This run uses the IHP SG13G2 PDK with a modified .lib file. The gates' delay, capacitance and power values were changed, so the results differ from those of the original IHP SG13G2. The other PDK files (.lef, .gds, wire RC) are unchanged.

File: config.mk
export PLATFORM = ihp-sg13g2
export DESIGN_NAME = complement_accumulator
export DESIGN_NICKNAME = d
export VERILOG_FILES = /design/src/rtl/complement_accumulator_pkg.sv /design/src/rtl/complement_accumulator_sat_add.sv /design/src/rtl/complement_accumulator.sv
export SDC_FILE = /design/constraint.sdc
export NUM_CORES = 1
export LEC_CHECK = 0
export BUFFER_PORTS_ARGS = -buffer_cell sg13g2_buf_2
export CAP_MARGIN = 20
export CORE_MARGIN = 30
export CORE_UTILIZATION = 30
export CTS_CLUSTER_DIAMETER = 50
export DETAILED_ROUTE_END_ITERATION = 7
export GPL_TIMING_DRIVEN = 0
export LIB_FILES = /design/modified/sg13g2_stdcell_typ_1p20V_25C.lib
export SLEW_MARGIN = 5
export SYNTH_ARGS = -nofsm -noshare
export SYNTH_HDL_FRONTEND = slang
export SYNTH_SLANG_ARGS = --single-unit
export TNS_END_PERCENT = 10
File: constraint.sdc
create_clock -name clk -period 1.99 [get_ports clk]
set_clock_uncertainty 0.15 [all_clocks]
set_input_delay 0.398 -clock clk [delete_from_list [all_inputs] [get_ports clk]]
set_output_delay 0.398 -clock clk [all_outputs]
set_load 0.005 [all_outputs]
File: src/rtl/complement_accumulator_pkg.sv
// Shared definitions for the complement accumulator: FSM encoding, default
// geometry and the signed saturation bounds derived from the accumulator width.
package complement_accumulator_pkg;

   typedef enum logic [1:0] {
      ST_IDLE  = 2'd0,
      ST_ACCUM = 2'd1,
      ST_DONE  = 2'd2
   } state_e;

   localparam int DATA_W_DEF  = 4;
   localparam int ACC_W_DEF   = 8;
   localparam int COUNT_N_DEF = 16;

   // Largest and smallest values representable in an acc_w-bit two's-complement word.
   function automatic int acc_max_of(input int acc_w);
      return (1 << (acc_w - 1)) - 1;
   endfunction

   function automatic int acc_min_of(input int acc_w);
      return -acc_max_of(acc_w) - 1;
   endfunction

   localparam int ACC_MAX = acc_max_of(ACC_W_DEF);
   localparam int ACC_MIN = acc_min_of(ACC_W_DEF);

endpackage : complement_accumulator_pkg

File: src/rtl/complement_accumulator_sat_add.sv
// Combinational signed add of a sign-extended DATA_W word into an ACC_W
// accumulator, clamped to the accumulator range with a saturation flag.
module complement_accumulator_sat_add
   import complement_accumulator_pkg::*;
#(
   parameter int DATA_W = DATA_W_DEF,
   parameter int ACC_W  = ACC_W_DEF
) (
   input  logic signed [ACC_W-1:0]  acc,
   input  logic signed [DATA_W-1:0] addend,
   output logic signed [ACC_W-1:0]  sum,
   output logic                     sat
);

   localparam logic signed [ACC_W-1:0] SAT_MAX = ACC_W'(acc_max_of(ACC_W));
   localparam logic signed [ACC_W-1:0] SAT_MIN = ACC_W'(acc_min_of(ACC_W));

   logic signed [ACC_W:0] wide;

   always_comb begin
      wide = {acc[ACC_W-1], acc} + {{(ACC_W + 1 - DATA_W){addend[DATA_W-1]}}, addend};
      // The ACC_W+1-bit sum leaves the ACC_W range exactly when its top two bits differ.
      sat  = wide[ACC_W] ^ wide[ACC_W-1];
      if (!sat) begin
         sum = wide[ACC_W-1:0];
      end else if (wide[ACC_W]) begin
         sum = SAT_MIN;
      end else begin
         sum = SAT_MAX;
      end
   end

endmodule : complement_accumulator_sat_add

File: src/rtl/complement_accumulator.sv
// Saturating signed accumulator over COUNT_N handshaked two's-complement words;
// holds the result with done high until re-armed by start or aborted by clear.
module complement_accumulator
   import complement_accumulator_pkg::*;
#(
   parameter int DATA_W  = DATA_W_DEF,
   parameter int ACC_W   = ACC_W_DEF,
   parameter int COUNT_N = COUNT_N_DEF
) (
   input  logic                             clk,
   input  logic                             rst_n,
   input  logic                             start,
   input  logic                             clear,
   input  logic                             in_valid,
   input  logic signed [DATA_W-1:0]         in_data,
   output logic                             in_ready,
   output logic signed [ACC_W-1:0]          acc_out,
   output logic [$clog2(COUNT_N+1)-1:0]     sample_cnt,
   output logic                             overflow,
   output logic                             done
);

   localparam int CNT_W = $clog2(COUNT_N + 1);
   localparam logic [CNT_W-1:0] LAST_CNT = CNT_W'(COUNT_N - 1);

   if (ACC_W < DATA_W) begin : g_bad_acc_w
      $error("complement_accumulator: ACC_W must be >= DATA_W");
   end
   if (COUNT_N < 1) begin : g_bad_count_n
      $error("complement_accumulator: COUNT_N must be >= 1");
   end

   state_e                   state_q, state_d;
   logic signed [ACC_W-1:0]  acc_q, acc_d;
   logic [CNT_W-1:0]         cnt_q, cnt_d;
   logic                     ovf_q, ovf_d;
   logic signed [ACC_W-1:0]  add_sum;
   logic                     add_sat;

   complement_accumulator_sat_add #(
      .DATA_W (DATA_W),
      .ACC_W  (ACC_W)
   ) u_sat_add (
      .acc    (acc_q),
      .addend (in_data),
      .sum    (add_sum),
      .sat    (add_sat)
   );

   // NOTE: every variable gets its hold value first so no path through the
   // case leaves one unassigned; that is what keeps this block latch-free.
   always_comb begin
      state_d = state_q;
      acc_d   = acc_q;
      cnt_d   = cnt_q;
      ovf_d   = ovf_q;

      if (clear) begin
         state_d = ST_IDLE;
         acc_d   = '0;
         cnt_d   = '0;
         ovf_d   = 1'b0;
      end else begin
         unique case (state_q)
            ST_IDLE, ST_DONE: begin
               if (start) begin
                  state_d = ST_ACCUM;
                  acc_d   = '0;
                  cnt_d   = '0;
                  ovf_d   = 1'b0;
               end
            end
            ST_ACCUM: begin
               // in_ready is implied by the state, so in_valid alone is the handshake here.
               if (in_valid) begin
                  acc_d = add_sum;
                  ovf_d = ovf_q | add_sat;
                  cnt_d = cnt_q + CNT_W'(1);
                  if (cnt_q == LAST_CNT) begin
                     state_d = ST_DONE;
                  end
               end
            end
            default: begin
               state_d = ST_IDLE;
            end
         endcase
      end
   end

   // NOTE: state registers use non-blocking assignments so every flop samples
   // the pre-edge values regardless of block evaluation order.
   always_ff @(posedge clk or negedge rst_n) begin
      if (!rst_n) begin
         state_q <= ST_IDLE;
         acc_q   <= '0;
         cnt_q   <= '0;
         ovf_q   <= 1'b0;
      end else begin
         state_q <= state_d;
         acc_q   <= acc_d;
         cnt_q   <= cnt_d;
         ovf_q   <= ovf_d;
      end
   end

   assign in_ready   = (state_q == ST_ACCUM);
   assign done       = (state_q == ST_DONE);
   assign acc_out    = acc_q;
   assign sample_cnt = cnt_q;
   assign overflow   = ovf_q;

endmodule : complement_accumulator

File: ihp-sg13g2_excerpts/config.mk
# From ihp-sg13g2/config.mk (excerpt)
# A value set with ?= is a default, which the design's own settings replace.
export DONT_USE_CELLS += \
sg13g2_lgcp_1 \
sg13g2_sighold \
sg13g2_slgcp_1 \
sg13g2_dfrbp_2
export IO_PLACER_V ?= Metal2
export IO_PLACER_H ?= Metal3
export MIN_ROUTING_LAYER    ?= Metal2
export MAX_ROUTING_LAYER    ?= Metal5
File: ihp-sg13g2_excerpts/tech.lef
# From ihp-sg13g2/lef/sg13g2_tech.lef (excerpt)
LAYER Metal1
  TYPE ROUTING ;
  DIRECTION HORIZONTAL ;
  PITCH 0.42 ;
  WIDTH 0.16 ;
END Metal1
LAYER Metal2
  TYPE ROUTING ;
  DIRECTION VERTICAL ;
  PITCH 0.48 ;
  WIDTH 0.20 ;
END Metal2
LAYER Metal3
  TYPE ROUTING ;
  DIRECTION HORIZONTAL ;
  PITCH 0.42 ;
  WIDTH 0.20 ;
END Metal3
LAYER Metal4
  TYPE ROUTING ;
  DIRECTION VERTICAL ;
  PITCH 0.48 ;
  WIDTH 0.20 ;
END Metal4
LAYER Metal5
  TYPE ROUTING ;
  DIRECTION HORIZONTAL ;
  PITCH 0.42 ;
  WIDTH 0.20 ;
END Metal5
# From ihp-sg13g2/lef/sg13g2_stdcell.lef (excerpt)
SITE CoreSite
  CLASS CORE ;
  SIZE 0.48 BY 3.78 ;
END CoreSite
File: ihp-sg13g2_excerpts/setRC.tcl
# From ihp-sg13g2/setRC.tcl (excerpt)
# kohm/um and pF/um, for estimates until the routed wires are extracted.
set_layer_rc -layer Metal2 -resistance 2.53519E-03 -capacitance 1.69121E-04
set_layer_rc -layer Metal3 -resistance 1.54329E-03 -capacitance 1.82832E-04
set_layer_rc -layer Metal4 -resistance 6.31424E-04 -capacitance 1.66454E-04
set_layer_rc -layer Metal5 -resistance 6.84051E-04 -capacitance 8.57431E-05
set_wire_rc -signal -resistance 2.07259E-03 -capacitance 1.73072E-04
set_wire_rc -clock -resistance 2.48603E-03 -capacitance 1.44812E-04
File: ihp-sg13g2_excerpts/modified/cells.lib
/* modified .lib (not the original values) */
/* Excerpt of the modified library that the flow read. It holds, for a selection of cell families,
   the type with the most total area after synthesis of the first run. It also covers part of the
   worst setup path after layout of the first run. Delay tables are given for some arcs of that
   path, cut to the rows and columns near its slews and loads. Of an arc's conditions, only those
   that set its delay on the path are kept. The other tables are samples, cut to their first index
   points. Other cells, attributes and tables are omitted. */
/* /design/modified/sg13g2_stdcell_typ_1p20V_25C.lib (modified) */
library (sg13g2_stdcell_typ_1p20V_25C) {
  delay_model : table_lookup;
  capacitive_load_unit (1,pf);
  leakage_power_unit : "1pW";
  time_unit : "1ns";
  voltage_unit : "1V";
  nom_voltage : 1.2;
  power_lut_template (POWER_7x7ds1) {
    variable_1 : input_transition_time;
    variable_2 : total_output_net_capacitance;
  }
  lu_table_template (TIMING_DELAY_7x7ds1) {
    variable_1 : input_net_transition;
    variable_2 : total_output_net_capacitance;
  }
  power_lut_template (passive_POWER_7x1ds1) {
    variable_1 : input_transition_time;
  }
  cell (sg13g2_a21oi_1) {
    area : 9.072;
    cell_leakage_power : 108.753;
    pin (Y) {
      direction : "output";
      function : "!((A1*A2)+B1)";
      max_capacitance : 0.3;
      internal_power () {
        related_pin : "B1";
        rise_power (POWER_7x7ds1) {
          index_1 ("0.0186, 0.0966, 0.174");
          index_2 ("0.001, 0.0234, 0.039");
          values ( \
            "0.00207249, 0.002486, 0.00244785", \
            "0.00201756, 0.00225601, 0.0023004", \
            "0.00215988, 0.00218527, 0.00224026" \
          );
        }
      }
    }
    pin (A1) {
      direction : "input";
      capacitance : 0.00319476;
    }
    pin (A2) {
      direction : "input";
      capacitance : 0.00323246;
    }
    pin (B1) {
      direction : "input";
      capacitance : 0.00305099;
    }
  }
  cell (sg13g2_a22oi_1) {
    area : 10.8486;
    pin (Y) {
      direction : "output";
      function : "!((A1*A2)+(B1*B2))";
      max_capacitance : 0.3;
      timing () {
        related_pin : "A1";
        timing_sense : negative_unate;
        timing_type : combinational;
        when : "(A2 * B1)";
        cell_fall (TIMING_DELAY_7x7ds1) {
          index_1 ("0.0186, 0.0966");
          index_2 ("0.001, 0.0234");
          values ( \
            "0.0524968, 0.164811", \
            "0.0897817, 0.214417" \
          );
        }
      }
      timing () {
        related_pin : "B1";
        timing_sense : negative_unate;
        timing_type : combinational;
        when : "(A1 * !A2)";
        cell_rise (TIMING_DELAY_7x7ds1) {
          index_1 ("0.0186, 0.0966");
          index_2 ("0.001, 0.0234");
          values ( \
            "0.0672744, 0.223356", \
            "0.10336, 0.265768" \
          );
        }
      }
    }
    pin (A1) {
      direction : "input";
      capacitance : 0.00328983;
    }
    pin (A2) {
      direction : "input";
      capacitance : 0.00328143;
    }
    pin (B1) {
      direction : "input";
      capacitance : 0.00322014;
    }
    pin (B2) {
      direction : "input";
      capacitance : 0.00319631;
    }
  }
  cell (sg13g2_and2_1) {
    area : 9.072;
    cell_leakage_power : 101.831;
    pin (X) {
      direction : "output";
      function : "(A*B)";
      max_capacitance : 0.3;
    }
    pin (A) {
      direction : "input";
      capacitance : 0.00200862;
    }
    pin (B) {
      direction : "input";
      capacitance : 0.00200353;
    }
  }
  cell (sg13g2_and4_1) {
    area : 14.5152;
    pin (X) {
      direction : "output";
      function : "(A*B*C*D)";
      max_capacitance : 0.3;
      timing () {
        related_pin : "C";
        timing_sense : positive_unate;
        timing_type : combinational;
        cell_fall (TIMING_DELAY_7x7ds1) {
          index_1 ("0.0186, 0.0966");
          index_2 ("0.001, 0.0234, 0.039");
          values ( \
            "0.0540104, 0.0973833, 0.123435", \
            "0.0826735, 0.126616, 0.152763" \
          );
        }
      }
    }
    pin (A) {
      direction : "input";
      capacitance : 0.00187212;
    }
    pin (B) {
      direction : "input";
      capacitance : 0.00197167;
    }
    pin (C) {
      direction : "input";
      capacitance : 0.00196804;
    }
    pin (D) {
      direction : "input";
      capacitance : 0.00197433;
    }
  }
  cell (sg13g2_buf_1) {
    area : 7.2576;
    cell_leakage_power : 131.277;
    pin (X) {
      direction : "output";
      function : "A";
      max_capacitance : 0.3;
    }
    pin (A) {
      direction : "input";
      capacitance : 0.00230866;
    }
  }
  cell (sg13g2_buf_2) {
    area : 9.072;
    pin (X) {
      direction : "output";
      function : "A";
      max_capacitance : 0.6;
      timing () {
        related_pin : "A";
        timing_sense : positive_unate;
        timing_type : combinational;
        cell_rise (TIMING_DELAY_7x7ds1) {
          index_1 ("0.0186, 0.0966, 0.174");
          index_2 ("0.001, 0.0468");
          values ( \
            "0.0386871, 0.0870794", \
            "0.0645208, 0.113659", \
            "0.0812358, 0.131396" \
          );
        }
      }
    }
    pin (A) {
      direction : "input";
      capacitance : 0.00267165;
    }
  }
  cell (sg13g2_dfrbpq_1) {
    area : 48.9888;
    cell_leakage_power : 719.828;
    pin (Q) {
      direction : "output";
      function : "IQ";
      max_capacitance : 0.3;
      timing () {
        related_pin : "CLK";
        timing_sense : non_unate;
        timing_type : rising_edge;
        cell_rise (TIMING_DELAY_7x7ds1) {
          index_1 ("0.0186, 0.0966, 0.174");
          index_2 ("0.001, 0.0234, 0.039");
          values ( \
            "0.12036, 0.170598, 0.203951", \
            "0.14929, 0.199971, 0.233413", \
            "0.169055, 0.219643, 0.253077" \
          );
        }
      }
    }
    pin (CLK) {
      direction : "input";
      capacitance : 0.00232653;
      internal_power () {
        rise_power (passive_POWER_7x1ds1) {
          index_1 ("0.0186, 0.0966, 0.174");
          values ( \
            "0.0132562, 0.0127926, 0.0128243" \
          );
        }
      }
    }
    pin (D) {
      direction : "input";
      capacitance : 0.00119248;
    }
    pin (RESET_B) {
      direction : "input";
      capacitance : 0.00427279;
    }
    ff (IQ,IQN) {
      clear : "RESET_B'";
      clocked_on : "CLK";
      next_state : "D";
    }
  }
  cell (sg13g2_inv_1) {
    area : 5.4432;
    cell_leakage_power : 42.8422;
    pin (Y) {
      direction : "output";
      function : "!(A)";
      max_capacitance : 0.3;
      timing () {
        related_pin : "A";
        timing_sense : negative_unate;
        timing_type : combinational;
        cell_rise (TIMING_DELAY_7x7ds1) {
          index_1 ("0.0186, 0.0966");
          index_2 ("0.001, 0.0234, 0.039");
          values ( \
            "0.0232381, 0.0959335, 0.144795", \
            "0.0450117, 0.143938, 0.194746" \
          );
        }
      }
    }
    pin (A) {
      direction : "input";
      capacitance : 0.00240866;
    }
  }
  cell (sg13g2_mux2_1) {
    area : 18.144;
    cell_leakage_power : 199.535;
    pin (X) {
      direction : "output";
      function : "(!S*A0)+(S*A1)";
      max_capacitance : 0.3;
      timing () {
        related_pin : "A0";
        timing_sense : positive_unate;
        timing_type : combinational;
        cell_rise (TIMING_DELAY_7x7ds1) {
          index_1 ("0.0186, 0.0966, 0.174");
          index_2 ("0.001, 0.0234, 0.039");
          values ( \
            "0.0909821, 0.172309, 0.223429", \
            "0.13188, 0.213591, 0.264821", \
            "0.159711, 0.24245, 0.293845" \
          );
        }
      }
    }
    pin (A0) {
      direction : "input";
      capacitance : 0.00225225;
    }
    pin (A1) {
      direction : "input";
      capacitance : 0.00233653;
    }
    pin (S) {
      direction : "input";
      capacitance : 0.00409075;
    }
  }
  cell (sg13g2_nand2_1) {
    area : 7.2576;
    cell_leakage_power : 69.8712;
    pin (Y) {
      direction : "output";
      function : "!(A*B)";
      max_capacitance : 0.3;
    }
    pin (A) {
      direction : "input";
      capacitance : 0.00227988;
    }
    pin (B) {
      direction : "input";
      capacitance : 0.00235271;
    }
  }
  cell (sg13g2_nand2b_2) {
    area : 14.5152;
    pin (Y) {
      direction : "output";
      function : "!(!A_N*B)";
      max_capacitance : 0.6;
      timing () {
        related_pin : "A_N";
        timing_sense : positive_unate;
        timing_type : combinational;
        cell_fall (TIMING_DELAY_7x7ds1) {
          index_1 ("0.0186, 0.0966, 0.174");
          index_2 ("0.001, 0.0468");
          values ( \
            "0.0707394, 0.158116", \
            "0.102805, 0.19037", \
            "0.124773, 0.213415" \
          );
        }
      }
    }
    pin (A_N) {
      direction : "input";
      capacitance : 0.00173775;
    }
    pin (B) {
      direction : "input";
      capacitance : 0.00443637;
    }
  }
  cell (sg13g2_nor2_1) {
    area : 7.2576;
    cell_leakage_power : 87.0697;
    pin (Y) {
      direction : "output";
      function : "!(A+B)";
      max_capacitance : 0.3;
      timing () {
        related_pin : "A";
        timing_sense : negative_unate;
        timing_type : combinational;
        cell_rise (TIMING_DELAY_7x7ds1) {
          index_1 ("0.0186, 0.0966");
          index_2 ("0.001, 0.0234");
          values ( \
            "0.0289441, 0.119313", \
            "0.0452713, 0.140788" \
          );
        }
      }
      internal_power () {
        related_pin : "B";
        rise_power (POWER_7x7ds1) {
          index_1 ("0.0186, 0.0966, 0.174");
          index_2 ("0.001, 0.0234");
          values ( \
            "0.00206115, 0.00244667", \
            "0.00198418, 0.00221294", \
            "0.00212636, 0.00219253" \
          );
        }
      }
    }
    pin (A) {
      direction : "input";
      capacitance : 0.0026758;
    }
    pin (B) {
      direction : "input";
      capacitance : 0.00256877;
    }
  }
  cell (sg13g2_o21ai_1) {
    area : 9.072;
    cell_leakage_power : 151.968;
    pin (Y) {
      direction : "output";
      function : "!((A1+A2)*B1)";
      max_capacitance : 0.3;
      timing () {
        related_pin : "A1";
        timing_sense : negative_unate;
        timing_type : combinational;
        cell_rise (TIMING_DELAY_7x7ds1) {
          index_1 ("0.0186, 0.0966");
          index_2 ("0.001, 0.0234");
          values ( \
            "0.0487943, 0.163248", \
            "0.0696043, 0.186903" \
          );
        }
      }
    }
    pin (A1) {
      direction : "input";
      capacitance : 0.00289953;
    }
    pin (A2) {
      direction : "input";
      capacitance : 0.00287292;
    }
    pin (B1) {
      direction : "input";
      capacitance : 0.00276028;
    }
  }
  cell (sg13g2_or3_1) {
    area : 12.7008;
    cell_leakage_power : 115.827;
    pin (X) {
      direction : "output";
      function : "(A+B+C)";
      max_capacitance : 0.3;
      timing () {
        related_pin : "B";
        timing_sense : positive_unate;
        timing_type : combinational;
        cell_fall (TIMING_DELAY_7x7ds1) {
          index_1 ("0.0186, 0.0966, 0.174");
          index_2 ("0.001, 0.0234");
          values ( \
            "0.156291, 0.247775", \
            "0.190652, 0.282463", \
            "0.216146, 0.309887" \
          );
        }
      }
    }
    pin (A) {
      direction : "input";
      capacitance : 0.0022051;
    }
    pin (B) {
      direction : "input";
      capacitance : 0.00214849;
    }
    pin (C) {
      direction : "input";
      capacitance : 0.00204262;
    }
  }
  cell (sg13g2_xor2_1) {
    area : 14.5152;
    cell_leakage_power : 243.958;
    pin (X) {
      direction : "output";
      function : "(A^B)";
      max_capacitance : 0.3;
      timing () {
        related_pin : "A";
        timing_sense : non_unate;
        timing_type : combinational;
        cell_rise (TIMING_DELAY_7x7ds1) {
          index_1 ("0.0186, 0.0966");
          index_2 ("0.001, 0.0234");
          values ( \
            "0.0499173, 0.162067", \
            "0.0742387, 0.190202" \
          );
        }
      }
    }
    pin (A) {
      direction : "input";
      capacitance : 0.00459622;
    }
    pin (B) {
      direction : "input";
      capacitance : 0.00410849;
    }
  }
}
Results with the modified .lib:
**After elaboration in Yosys (flattened, before gate mapping)**

Index checks and enable logic that the tools add are counted.
Widths: inputs -> output; s select.

- Add/sub/neg operators: 2
- Eq/ne operators: 6
- Mux-type cells: 19
- Bitwise gates (word level): 2
- Reduce and logical (&&, ||, !) cells: 5

Operator list:

| cell | number |
|---|---|
| $mux 8 | 5 |
| $pmux 8 s2 | 1 |
| $mux 5 | 3 |
| $pmux 5 s2 | 1 |
| $add 8x4->9 | 1 |
| $mux 2 | 4 |
| $ne 3x3->1 const B | 2 |
| $reduce_and 3->1 | 2 |
| $add 5x1->5 const B | 1 |
| $eq 5x4->1 const B | 1 |
| $pmux 2 s2 | 1 |
| $mux 1 | 3 |
| $ne 3x2->1 const B | 1 |
| $reduce_bool 3->1 | 1 |
| $eq 2x1->1 const B | 1 |
| $eq 2x2->1 const B | 1 |
| $logic_not 2->1 | 1 |
| $pmux 1 s2 | 1 |
| $reduce_or 2->1 | 1 |
| $or 1x1->1 | 1 |
| $xor 1x1->1 | 1 |

- Register bits: 16
- Input port bits: 9
- Output and inout bits: 16

**Longest topological paths before layout**

Gate-level depths: netlist of the first run.

- Depth after elaboration: 6
- Mapped depth: 7
- Mapped depth without buffers: 6

**By module**

Synthesis of the first run repeated with hierarchy kept, for this count alone.

- Cells, all modules: 139
- Area total of the unflattened synthesis: 1986.4 µm²

Modules (own cells, without submodules):

| module | instances | cells an instance | area an instance (µm²) | sequential area each (µm²) |
|---|---|---|---|---|
| complement_accumulator | 1 | 74 | 1320.5 | 783.8 |
| complement_accumulator_sat_add | 1 | 65 | 665.8 | 0.0 |

**Worst setup path before layout of the first run**

OpenSTA, ideal clock, no wires.

- Path kind: input-to-reg
- From: input in_data[1]
- To: register acc_q[6], in the netlist acc_out[6]
- Setup time: 0.100 ns
- Arrival: 1.111 ns
- Data required time: 1.740 ns
- Path slack: 0.629 ns
- Stages: 6
- Buffers on the path: 0
- Path through: a22oi_1 -> or3_1 -> and4_1 -> nand2b_2 -> or3_1 -> a22oi_1

- Word-level cells in the longest chain between the ends: 6
- Elaborated cells on any way between the ends: 7
- Those cells by class: add/sub (1); mux (5); bitwise (1)

RTL lines:

| element | line | text |
|---|---|---|
| start: declaration | complement_accumulator.sv:15 | `input logic signed [DATA_W-1:0] in_data,` |
| $add 8x4->9 (*) | complement_accumulator_sat_add.sv:21 | `wide = {acc[ACC_W-1], acc} + {{(ACC_W + 1 - DATA_W){addend[DATA_W-1]}}, addend};` |
| $mux 8 / $xor 1x1->1 (equally long branches) | complement_accumulator_sat_add.sv:26, complement_accumulator_sat_add.sv:23 |  |
| $mux 8 (*) | complement_accumulator_sat_add.sv:24 | `if (!sat) begin` |
| $mux 8 (*) | complement_accumulator.sv:75 | `if (in_valid) begin` |
| $pmux 8 s2 (*) | complement_accumulator.sv:64 | `unique case (state_q)` |
| $mux 8 (*) | complement_accumulator.sv:58 | `if (clear) begin` |
| end signal: assignment | complement_accumulator.sv:96 | `acc_q <= '0;` |
| end signal: assignment | complement_accumulator.sv:101 | `acc_q <= acc_d;` |
| end: declaration | complement_accumulator.sv:34 | `logic signed [ACC_W-1:0] acc_q, acc_d;` |

Mark *: on every way between the ends. The rest lies on a longest branch, timed or not. The select of a mux whose other input is x is not followed.
A chain may end at the register's enable or synchronous reset.

**Final worst setup path of the first run**

Same ends and word-level chain as after synthesis.

**Cells and area after synthesis of the first run, for the excerpt's cell types**

Cells by type:

| library cell | number | area of all instances (µm²) |
|---|---|---|
| dfrbpq_1 | 16 | 783.8 |
| nor2_1 | 18 | 130.6 |
| a21oi_1 | 11 | 99.8 |
| o21ai_1 | 9 | 81.6 |
| nand2_1 | 11 | 79.8 |
| a22oi_1 | 5 | 54.2 |
| or3_1 | 4 | 50.8 |
| inv_1 | 9 | 49.0 |
| xor2_1 | 3 | 43.5 |
| and2_1 | 2 | 18.1 |
| mux2_1 | 1 | 18.1 |
| and4_1 | 1 | 14.5 |
| buf_1 | 2 | 14.5 |
| nand2b_2 | 1 | 14.5 |
| other types (13) | 37 | 381.0 |
| all cells | 130 | 1834.2 |

**Cell delays on the worst setup path of the routed design of the first run**

With extracted wires. A load is pins plus wire; the timer also models wire resistance, so a delay can differ from the table's value at that load.

- Path kind: input-to-reg
- Arrival at the input port: 0.3980 ns

Arc by arc:

| library cell | arc | edges | wire delay to the input (ns) | input slew (ns) | fanout | output load (pF) | arc delay (ns) | arrival at the output (ns) |
|---|---|---|---|---|---|---|---|---|
| buf_2 | A to X | rise to rise | 0.0000 | 0.0001 | 3 | 0.0134 | 0.0455 | 0.4436 |
| a22oi_1 | A1 to Y | rise to fall | 0.0001 | 0.0255 | 3 | 0.0102 | 0.1024 | 0.5460 |
| or3_1 | B to X | fall to fall | 0.0001 | 0.1031 | 3 | 0.0122 | 0.2386 | 0.7848 |
| and4_1 | C to X | fall to fall | 0.0001 | 0.0745 | 3 | 0.0109 | 0.0938 | 0.8787 |
| nand2b_2 | A_N to Y | fall to fall | 0.0001 | 0.0341 | 4 | 0.0234 | 0.1195 | 0.9983 |
| or3_1 | B to X | fall to fall | 0.0002 | 0.0730 | 1 | 0.0042 | 0.1933 | 1.1918 |
| a22oi_1 | B1 to Y | fall to rise | 0.0000 | 0.0452 | 1 | 0.0021 | 0.0875 | 1.2793 |

- Arrival: 1.2793 ns
- Data required time: 1.8646 ns
- Path slack: 0.5853 ns

Results with the modified .lib:
==> results.toml, run 1 <==
[run_status]
status = "completed"

[yosys]
syn_nets = 139
syn-instance-count = 130
synthTopCellsByCount = "18 x nor2_1, 16 x dfrbpq_1, 11 x a21oi_1, 11 x nand2_1"
ys_types = 27
synth.most_common_cell = "nor2_1"
synth_ff_type = "dfrbpq_1"
synth_area_per_cell_um2 = 14.11
ys_seq_area_share_pct = 42.73
syn_area_mm2 = 0.001834
synth-seq-cells = 16
ys.warnings.count = 1
synth_top_area_share_pct = 42.73
synthTopCellsByArea = "dfrbpq_1 43%, nor2_1 7.1%, a21oi_1 5.4%, o21ai_1 4.5%, nand2_1 4.4%"
synth_area_leader_cell = "dfrbpq_1"

[final_layout]
drive_gt1_share_pct = 19.75
final_nets = 173
diodes = 0
area_growth_pct = 17.01

[floorplan]
start_util_pct = 31.20
std_cell_rows = 20
core_area_mm2 = 0.005879
dieArea_mm2 = 0.01910
die_h_um = 138.2
ios = 25
n_tap_cell = 0
dieWidth_um = 138.2

[place]
dp_hpwl_um = 3369
numPortBuffers = 24
place_congestion = 0.5064

[clock_tree]
clk_pin_slew_ns = 0.03
cts_buffers = 5
clock_latency_ns = 0.13
clock_path_buffers = 2
ctsResizeCount = 0
clkSinkCount = 16
h-tree-depth = 2
cts_root_buf = "buf_4"
hold_buffers = 0
cts_tree = "done"
postCtsSetupRepairBufs = 0

[setup_path]
crit_buf_inv = 1
worst_setup_path_end_kind = "flop"
startpoint_type = "input pin"
path_class = "input pin to flop"
critPathSlowestCell = "or3_1"
critPathRequiredTime_ns = 1.86
slowest_delay_ns = 0.24
cp_cell_sequence = "buf_2 > a22oi_1 > or3_1 > and4_1 > nand2b_2 > or3_1 > a22oi_1"
crit_family = "simple AND/OR/NAND/NOR gates"
arrival_ns = 1.28
worstPathMaxFanout = 4

[global_route]
metal3_usage_pct = 5.528
use_metal2_pct = 7.054
grt_busiest_layer = "Metal2"
grt_pass1_vias = 1062
grt_max_degree = 9
grt_antenna_before_repair = 0
grt-ovfl-total = 0
grt_usage_pct = 3.108
use_metal4_pct = 0
grt_pass1_wl_um = 6573

[timing]
fmax_ghz = 0.7119
rsz0062_at_grt = "no"
slew_headroom_pct = 90.89
worstMarginPinSlew_ns = 0.2284
hold_slack_ns = 0.08970
slew_violations = 0
drv_fanout = 0
finalSetupViolCount = 0
setup-tns-final_ns = 0
min_period_over_period_pct = 70.59
hold_viol_final = 0
fin_crit_ns = 1.405

[detailed_routing]
remaining_drc_errors = 0
wl_metal3_um = 2027
drt-initial-drc-count = 49
wl_per_cell_um = 26.38
postRouteWirelength_um = 4273
num_vias = 1020
avgViaCountPerCell = 6.296
ant_nets = 0
metal4_length_um = 106
dr.pass1.iters = 4
wl_metal2_um = 2138

[min_path]
hold_class = "flop to flop"

[pwr]
max-vdd-ir-drop_mv = 2.526
powerDensity_mw_per_mm2 = 435.7
p_leak_nw = 178.2

[run]
cap_violations = 0
kinds of logic (layout without fill, tap and decap cells):
kind of cell	after synthesis	in the layout	share of synthesized area, %
xor+xnor	5	5	3.957
mux	1	1	0.9892
flops	16	16	42.73
simple gates	70	70	34.52
buf+inv	11	43	3.462
compound gates	27	27	14.33
flip-flops by register name, indices dropped and copies added (netlist names):
name	flops
overflow	1
acc_out	8
sample_cnt	5
state_q	2
path summary, 6_finish.rpt:
path | from | to | slack [ns] | depth (start not counted)
max reg2reg | acc_out[1] | acc_out[6] | 0.70 | 6
min | sample_cnt[4] | sample_cnt[4] | 0.09 | 2
min in group asynchronous | rst_n | sample_cnt[3] | 0.25 | 1
min reg2reg | sample_cnt[4] | sample_cnt[4] | 0.09 | 2
max | in_data[1] | acc_out[6] | 0.59 | 7
max in group asynchronous | rst_n | state_q[1] | 1.09 | 3
per-stage QoR:
stage	setup WS [ns]	instances	area [um2]	total power [mW]	utilization, %
5_1_grt	0.5145	162	2146	0.9751	36.51
3_5_place_dp	0.4536	157	2074	0.7789	35.28
4_1_cts	0.5818	162	2146	0.9412	36.51
6_report	0.5853	162	2146	0.9351	36.51
2_1_floorplan	0.6292	130	1834	0.7078	-
3_3_place_gp	0.4543	154	2052	0.7704	34.91
tightest hold or removal path: cells and delay by family, from the launching register on:
kind             cells  cell delay (ns)
AND/OR/NAND/NOR      1             0.04
flip-flops           1             0.14
AO/OA/AOI/OAI        1             0.03
per-layer routing:
| layer | vias to the layer above | share of wire (%) |
|---|---|---|
| Metal1 | 529 | - |
| Metal2 | 470 | 50 |
| Metal3 | 21 | 47 |
| Metal4 | 0 | 2.5 |
| Metal5 | - | 0 |
final cells by class:
| cell class | count | area (um2) |
|---|---|---|
| sequential | 16 | 783.8 |
| inverter | 9 | 48.99 |
| timing repair buffer | 27 | 239.5 |
| clock buffer | 5 | 72.58 |
| fill | 404 | 3732 |
| buffer | 2 | 14.52 |
| multi-input combinational | 103 | 987.0 |
where the power goes:
part           total, mW  switching (mW)  internal [mW]
clock              0.161          0.0778         0.0830
combinational      0.154          0.0818         0.0722
sequential         0.620          0.0288          0.591
cells in the final DEF (no fill, tap or decap):
cell | netlist | routed
a221oi_1 | 1 | 1
buf_4 | 0 | 5
nor4_2 | 1 | 1
nand3b_1 | 1 | 1
or3_1 | 4 | 4
nor2_1 | 18 | 18
a21o_1 | 1 | 1
a21oi_1 | 11 | 11
buf_1 | 2 | 5
xor2_1 | 3 | 3
nand2b_2 | 1 | 1
nor3_1 | 7 | 7
dfrbpq_1 | 16 | 16
xnor2_1 | 2 | 2
nor2b_2 | 1 | 1
inv_1 | 9 | 9
a22oi_1 | 5 | 5
nor2b_1 | 3 | 3
mux2_1 | 1 | 1
nand3_1 | 7 | 7
nor4_1 | 1 | 1
o21ai_1 | 9 | 9
and2_1 | 2 | 2
nand4_1 | 2 | 2
and4_1 | 1 | 1
or2_1 | 3 | 3
nand2b_1 | 7 | 7
nand2_1 | 11 | 11
buf_2 | 0 | 24
No activity file was read; power rests on OpenSTA's default activity.
==> inputs of run 2 (changes only) <==
--- a/config.mk
+++ b/config.mk
@@ -5,6 +5,7 @@
 export SDC_FILE = /design/constraint.sdc
 export NUM_CORES = 1
 export LEC_CHECK = 0
+export ABC_AREA = 1
 export BUFFER_PORTS_ARGS = -buffer_cell sg13g2_buf_2
 export CAP_MARGIN = 20
 export CORE_MARGIN = 30
==> constraint.sdc (replaced) <==
create_clock -name clk -period 1.2 [get_ports clk]
set_clock_uncertainty 0.15 [all_clocks]
set_input_delay 0.24 -clock clk [delete_from_list [all_inputs] [get_ports clk]]
set_output_delay 0.24 -clock clk [all_outputs]
set_load 0.005 [all_outputs]
Results with the modified .lib:
==> results.toml, run 2 <==
[run_status]
status = "completed"

[timing]
worstMarginPinSlew_ns = 0.1681
rsz0062_at_grt = "yes"
min_period_over_period_pct = 90.88
fmax_ghz = 0.9170
drv_fanout = 0
fin_crit_ns = 1.091
finalSetupViolCount = 0
hold_slack_ns = 0.07427
slew_violations = 0
setup-tns-final_ns = 0
hold_viol_final = 0
slew_headroom_pct = 93.29

[clock_tree]
h-tree-depth = 2
clock_path_buffers = 2
clkSinkCount = 16
cts_tree = "done"
ctsResizeCount = 0
clock_latency_ns = 0.12
clk_pin_slew_ns = 0.02
cts_buffers = 5
cts_root_buf = "buf_4"

[setup_path]
rr_worst_depth = 11
r2r-start = "state_q[0]"
critPathRequiredTime_ns = 1.08
crit_path_end = "acc_out[6]"
critPathSlowestCell = "nor3_2"
crit_buf_inv = 3
crit_cells = 13
cp_cell_sequence = "buf_2 > buf_1 > inv_1 > nor2b_1 > nor2_2 > nand2_2 > nor2b_2 > nor2b_2 > nor3_2 > nor3_2 > nor2_1 > nor2_1 > o21ai_1"
slowest_delay_ns = 0.14
r2r-end = "sample_cnt[2]"
worstPathMaxFanout = 8
startpoint_type = "input pin"
cp-startpoint = "in_data[3]"
r2r_slack_ns = 0.12
path_class = "input pin to flop"
crit_family = "simple AND/OR/NAND/NOR gates"
arrival_ns = 0.97
worst_setup_path_end_kind = "flop"

[final_layout]
final_nets = 196
largest_reg_flops = 8
drive_gt1_share_pct = 26.49
final_common_cell = "nor2_1"
area_growth_pct = 17.23
diodes = 0
final_cell_mix = "42 x nor2_1, 25 x buf_2, 17 x inv_1"

[yosys]
synth_ff_type = "dfrbpq_1"
ys.warnings.count = 1
syn-instance-count = 150
syn_area_mm2 = 0.001949
synth-xor-area-share_pct = 5.959
synthTopCellsByArea = "dfrbpq_1 40%, nor2_1 16%, o21ai_1 7.0%, nand2_1 5.6%, inv_1 4.7%"
synth_top_area_share_pct = 40.22
synthTopCellsByCount = "42 x nor2_1, 17 x inv_1, 16 x dfrbpq_1, 15 x nand2_1, 15 x o21ai_1"
yosys.area_share.simple_pct = 35.20
syn_nets = 159
ys_seq_area_share_pct = 40.22
ys_types = 20
synth_area_leader_cell = "dfrbpq_1"
synth.area.mux_share_pct = 0
synth_compound_area_share_pct = 11.17
synth-seq-cells = 16
synth.most_common_cell = "nor2_1"
synth_comb_area_leader = "simple AND/OR/NAND/NOR gates"
synth_area_per_cell_um2 = 12.99

[floorplan]
ios = 25
dieArea_mm2 = 0.01977
n_tap_cell = 0
std_cell_rows = 21
die_h_um = 140.6
start_util_pct = 30.62
core_area_mm2 = 0.006363
dieWidth_um = 140.6

[min_path]
hold_class = "flop to flop"

[detailed_routing]
ant_nets = 0
num_vias = 932
postRouteWirelength_um = 3704
avgViaCountPerCell = 5.038
wl_per_cell_um = 20.02
remaining_drc_errors = 0
drt-initial-drc-count = 20
dr.pass1.iters = 4

[run]
cap_violations = 0

[global_route]
grt_pass1_wl_um = 5853
grt_pass1_vias = 975
grt_usage_pct = 2.701
grt_antenna_before_repair = 0
grt-ovfl-total = 0
grt_max_degree = 9

[place]
place_congestion = 0.5042
numPortBuffers = 24
dp_hpwl_um = 3061

[pwr]
powerDensity_mw_per_mm2 = 943.8
p_leak_nw = 198.0
max-vdd-ir-drop_mv = 5.699
## run 2: routing by layer
metal	track usage (%)	vias up	wire length [um]
Metal2	6.909	371	2112
Metal3	4.189	4	1583
Metal1	-	557	-
Metal5	0	-	0
Metal4	0	0	8
## run 2: worst reg2reg max path, stage by stage, from the launching register on
cell and delay (ns):
dfrbpq_1 0.16, inv_4 0.03, nor2_2 0.06, nand2_2 0.06, o21ai_1 0.09, buf_2 0.08
a21oi_2 0.06, inv_4 0.05, buf_8 0.05, buf_1 0.09, o21ai_1 0.07, o21ai_1 0.06
## run 2: through the flow
step	cells	total power, mW	worst slack (ns)	utilization (%)	instance area (um2)
6_report	185	2.156	0.1095	35.90	2284
4_1_cts	184	2.190	0.06224	35.76	2275
3_3_place_gp	174	1.913	0.05071	34.05	2166
3_5_place_dp	179	1.929	-0.03402	34.62	2203
5_1_grt	185	2.313	-0.005318	35.90	2284
2_1_floorplan	150	1.688	0.1836	-	1949
## run 2: kinds of logic after synthesis
family | Yosys count
AOI/OAI and AO/OA | 23
and+or+nand+nor | 82
buffers and inverters | 21
xor gates and xnor gates | 8
DFF | 16
## run 2: layout make-up
class                           count  area [um2]
Inverter                           19       114.3
Sequential cell                    16       783.8
Timing Repair Buffer               30       263.1
Clock buffer                        5       72.58
Fill cell                         435        4079
Buffer                              2       30.84
Multi-Input combinational cell    113        1020
## run 2: worst min path at each step
stage | startpoint | to | slack [ns] | cells past startpoint
2_1_floorplan | sample_cnt[4] | sample_cnt[4] | 0.06 | 2
3_5_place_dp | overflow | overflow | 0.07 | 2
3_3_place_gp | sample_cnt[4] | sample_cnt[4] | 0.07 | 2
6_report | overflow | overflow | 0.07 | 2
4_1_cts | overflow | overflow | 0.08 | 2
5_1_grt | overflow | overflow | 0.08 | 2
## run 2: power by group
| part | switching [mW] | internal [mW] |
|---|---|---|
| clock network | 0.110 | 0.137 |
| logic | 0.367 | 0.346 |
| registers | 0.0819 | 1.11 |
## run 2: repair_timing
action,CTS,global route
setup endpoints to repair,0,2
setup buffers,0,1
hold buffers,0,0
==> inputs of run 3 (changes only) <==
--- a/config.mk
+++ b/config.mk
@@ -14,8 +14,10 @@
 export DETAILED_ROUTE_END_ITERATION = 7
 export GPL_TIMING_DRIVEN = 0
 export LIB_FILES = /design/modified/sg13g2_stdcell_typ_1p20V_25C.lib
+export RECOVER_POWER = 100
 export SLEW_MARGIN = 5
 export SYNTH_ARGS = -nofsm -noshare
 export SYNTH_HDL_FRONTEND = slang
+export SYNTH_HIERARCHICAL = 1
 export SYNTH_SLANG_ARGS = --single-unit
 export TNS_END_PERCENT = 10
Results with the modified .lib:
==> results.toml, run 3 <==
[global_route]
grt_usage_pct = 2.882
grt_max_degree = 9
grt-ovfl-total = 0
grt_pass1_wl_um = 6256
grt_antenna_before_repair = 0
grt_pass1_vias = 963

[run_status]
status = "completed"

[final_layout]
area_growth_pct = 15.40
final_nets = 196
post-route-cell-area_mm2 = 0.002284
n_fill_cell = 445
diodes = 0
final_cell_mix = "25 x nor2_1, 24 x o21ai_1, 21 x nand2_1, 21 x buf_1, 17 x inv_1"
largest_reg_flops = 8
drive_gt1_share_pct = 16.22
final_common_cell = "nor2_1"

[yosys]
synthTopCellsByArea = "dfrbpq_1 40%, o21ai_1 11%, nor2_1 9.2%, nand2_1 7.7%, nor2b_1 4.6%"
synth_area_per_cell_um2 = 13.29
synth_area_leader_cell = "dfrbpq_1"
synth_ff_type = "dfrbpq_1"
syn_nets = 158
ys_types = 21
syn-instance-count = 149
synthTopCellsByCount = "25 x nor2_1, 24 x o21ai_1, 21 x nand2_1, 16 x dfrbpq_1, 15 x inv_1"
ys_seq_area_share_pct = 39.60
synth-seq-cells = 16
synth.most_common_cell = "nor2_1"
syn_area_mm2 = 0.001980
synth_top_area_share_pct = 39.60
ys.warnings.count = 4

[floorplan]
dieArea_mm2 = 0.01995
std_cell_rows = 21
core_area_mm2 = 0.006401
dieWidth_um = 141.2
start_util_pct = 30.92
ios = 25
n_tap_cell = 0
die_h_um = 141.2

[pwr]
powerDensity_mw_per_mm2 = 713.5
max-vdd-ir-drop_mv = 5.133
p_leak_nw = 195.6

[detailed_routing]
num_vias = 984
dr.pass1.iters = 4
metal4_length_um = 78
wl_per_cell_um = 22.33
postRouteWirelength_um = 4131
drt-initial-drc-count = 39
wl_metal3_um = 1678
wl_metal2_um = 2374
avgViaCountPerCell = 5.319
remaining_drc_errors = 0
ant_nets = 0

[run]
cap_violations = 0

[clock_tree]
clock_latency_ns = 0.12
h-tree-depth = 2
cts_root_buf = "buf_4"
cts_tree = "done"
hold_buffers = 0
cts_buffers = 5
clk_pin_slew_ns = 0.02
clkSinkCount = 16
clock_path_buffers = 2

[timing]
slew_violations = 0
hold_slack_ns = 0.08507
fmax_ghz = 0.9168
fin_crit_ns = 1.091
hold_viol_final = 0
min_period_over_period_pct = 90.90
rsz0062_at_grt = "no"
drv_fanout = 0
finalSetupViolCount = 0
worstMarginPinSlew_ns = 0.1883
slew_headroom_pct = 92.49

[setup_path]
critPathRequiredTime_ns = 1.08
arrival_ns = 0.97
startpoint_type = "input pin"
worst_setup_path_end_kind = "flop"
worstPathMaxFanout = 8
path_class = "input pin to flop"

[place]
dp_hpwl_um = 3243
place_area_mm2 = 0.002234
place_congestion = 0.4784
numPortBuffers = 24

[min_path]
hold_class = "flop to flop"
## run 3: worst max-delay path: stages
cell	delay, ns
buf_2	0.04
buf_2	0.07
inv_1	0.06
nor2b_1	0.04
nor2_1	0.06
inv_1	0.06
nor4_2	0.12
o21ai_1	0.06
buf_4	0.07
nand2b_1	0.03
o21ai_1	0.04
o21ai_1	0.06
## run 3: worst paths after layout
check | cells after the start | slack, ns | to | startpoint
setup / recovery | 12 | 0.11 | overflow | in_data[3]
hold / removal | 2 | 0.09 | overflow | overflow
setup reg to reg | 13 | 0.11 | overflow | acc_out[0]
hold reg to reg | 2 | 0.09 | overflow | overflow
max in group asynchronous | 3 | 0.46 | acc_out[1] | rst_n
min in group asynchronous | 1 | 0.11 | state_q[1] | rst_n
## run 3: kinds of logic (layout without fill, tap and decap cells)
group | Yosys count | in the layout | share of synthesized area [%]
simple gates | 81 | 81 | 36.48
compound gates | 24 | 24 | 11.00
buf+inv | 19 | 55 | 6.324
flops | 16 | 16 | 39.60
xor+xnor | 9 | 9 | 6.599
## run 3: through the flow
| stage | setup WS (ns) | cells | setup TNS (ns) | utilization [%] | power [mW] |
|---|---|---|---|---|---|
| after floorplan | 0.1433 | 149 | 0 | - | 1.260 |
| after global placement | -0.003135 | 173 | -0.003135 | 34.33 | 1.385 |
| after detailed placement | -0.05972 | 178 | -0.2167 | 34.89 | 1.398 |
| after CTS | 0.04609 | 183 | 0 | 36.03 | 1.659 |
| after global routing | 0.01047 | 185 | 0 | 35.69 | 1.709 |
| final | 0.1092 | 185 | 0 | 35.69 | 1.630 |
## run 3: metal layers
metal | up-vias | track usage (%) | share of wire [%]
Metal4 | 0 | 0.09151 | 1.9
Metal1 | 562 | - | -
Metal5 | - | 0 | 0
Metal2 | 408 | 7.710 | 57
Metal3 | 14 | 4.144 | 41
## run 3: what timing repair did
action,in CTS,in global routing
setup buffers,0,2
gates resized for setup,0,1
setup endpoints to repair,0,4
## run 3: layout make-up
cell class / instances / area [um2] / share of cell area (%)
plain buffers: 2 / 29.03 / 1.271
clock buffers: 5 / 72.58 / 3.177
inverters: 17 / 92.53 / 4.051
multi-input cells: 114 / 1063 / 46.54
flip-flops and latches: 16 / 783.8 / 34.31
repair buffers: 31 / 243.1 / 10.64
## run 3: power by group
part	internal, mW	total [mW]	switching, mW
combinational	0.152	0.337	0.186
sequential	0.988	1.03	0.0457
clock	0.137	0.258	0.121
total	1.28	1.63	0.352
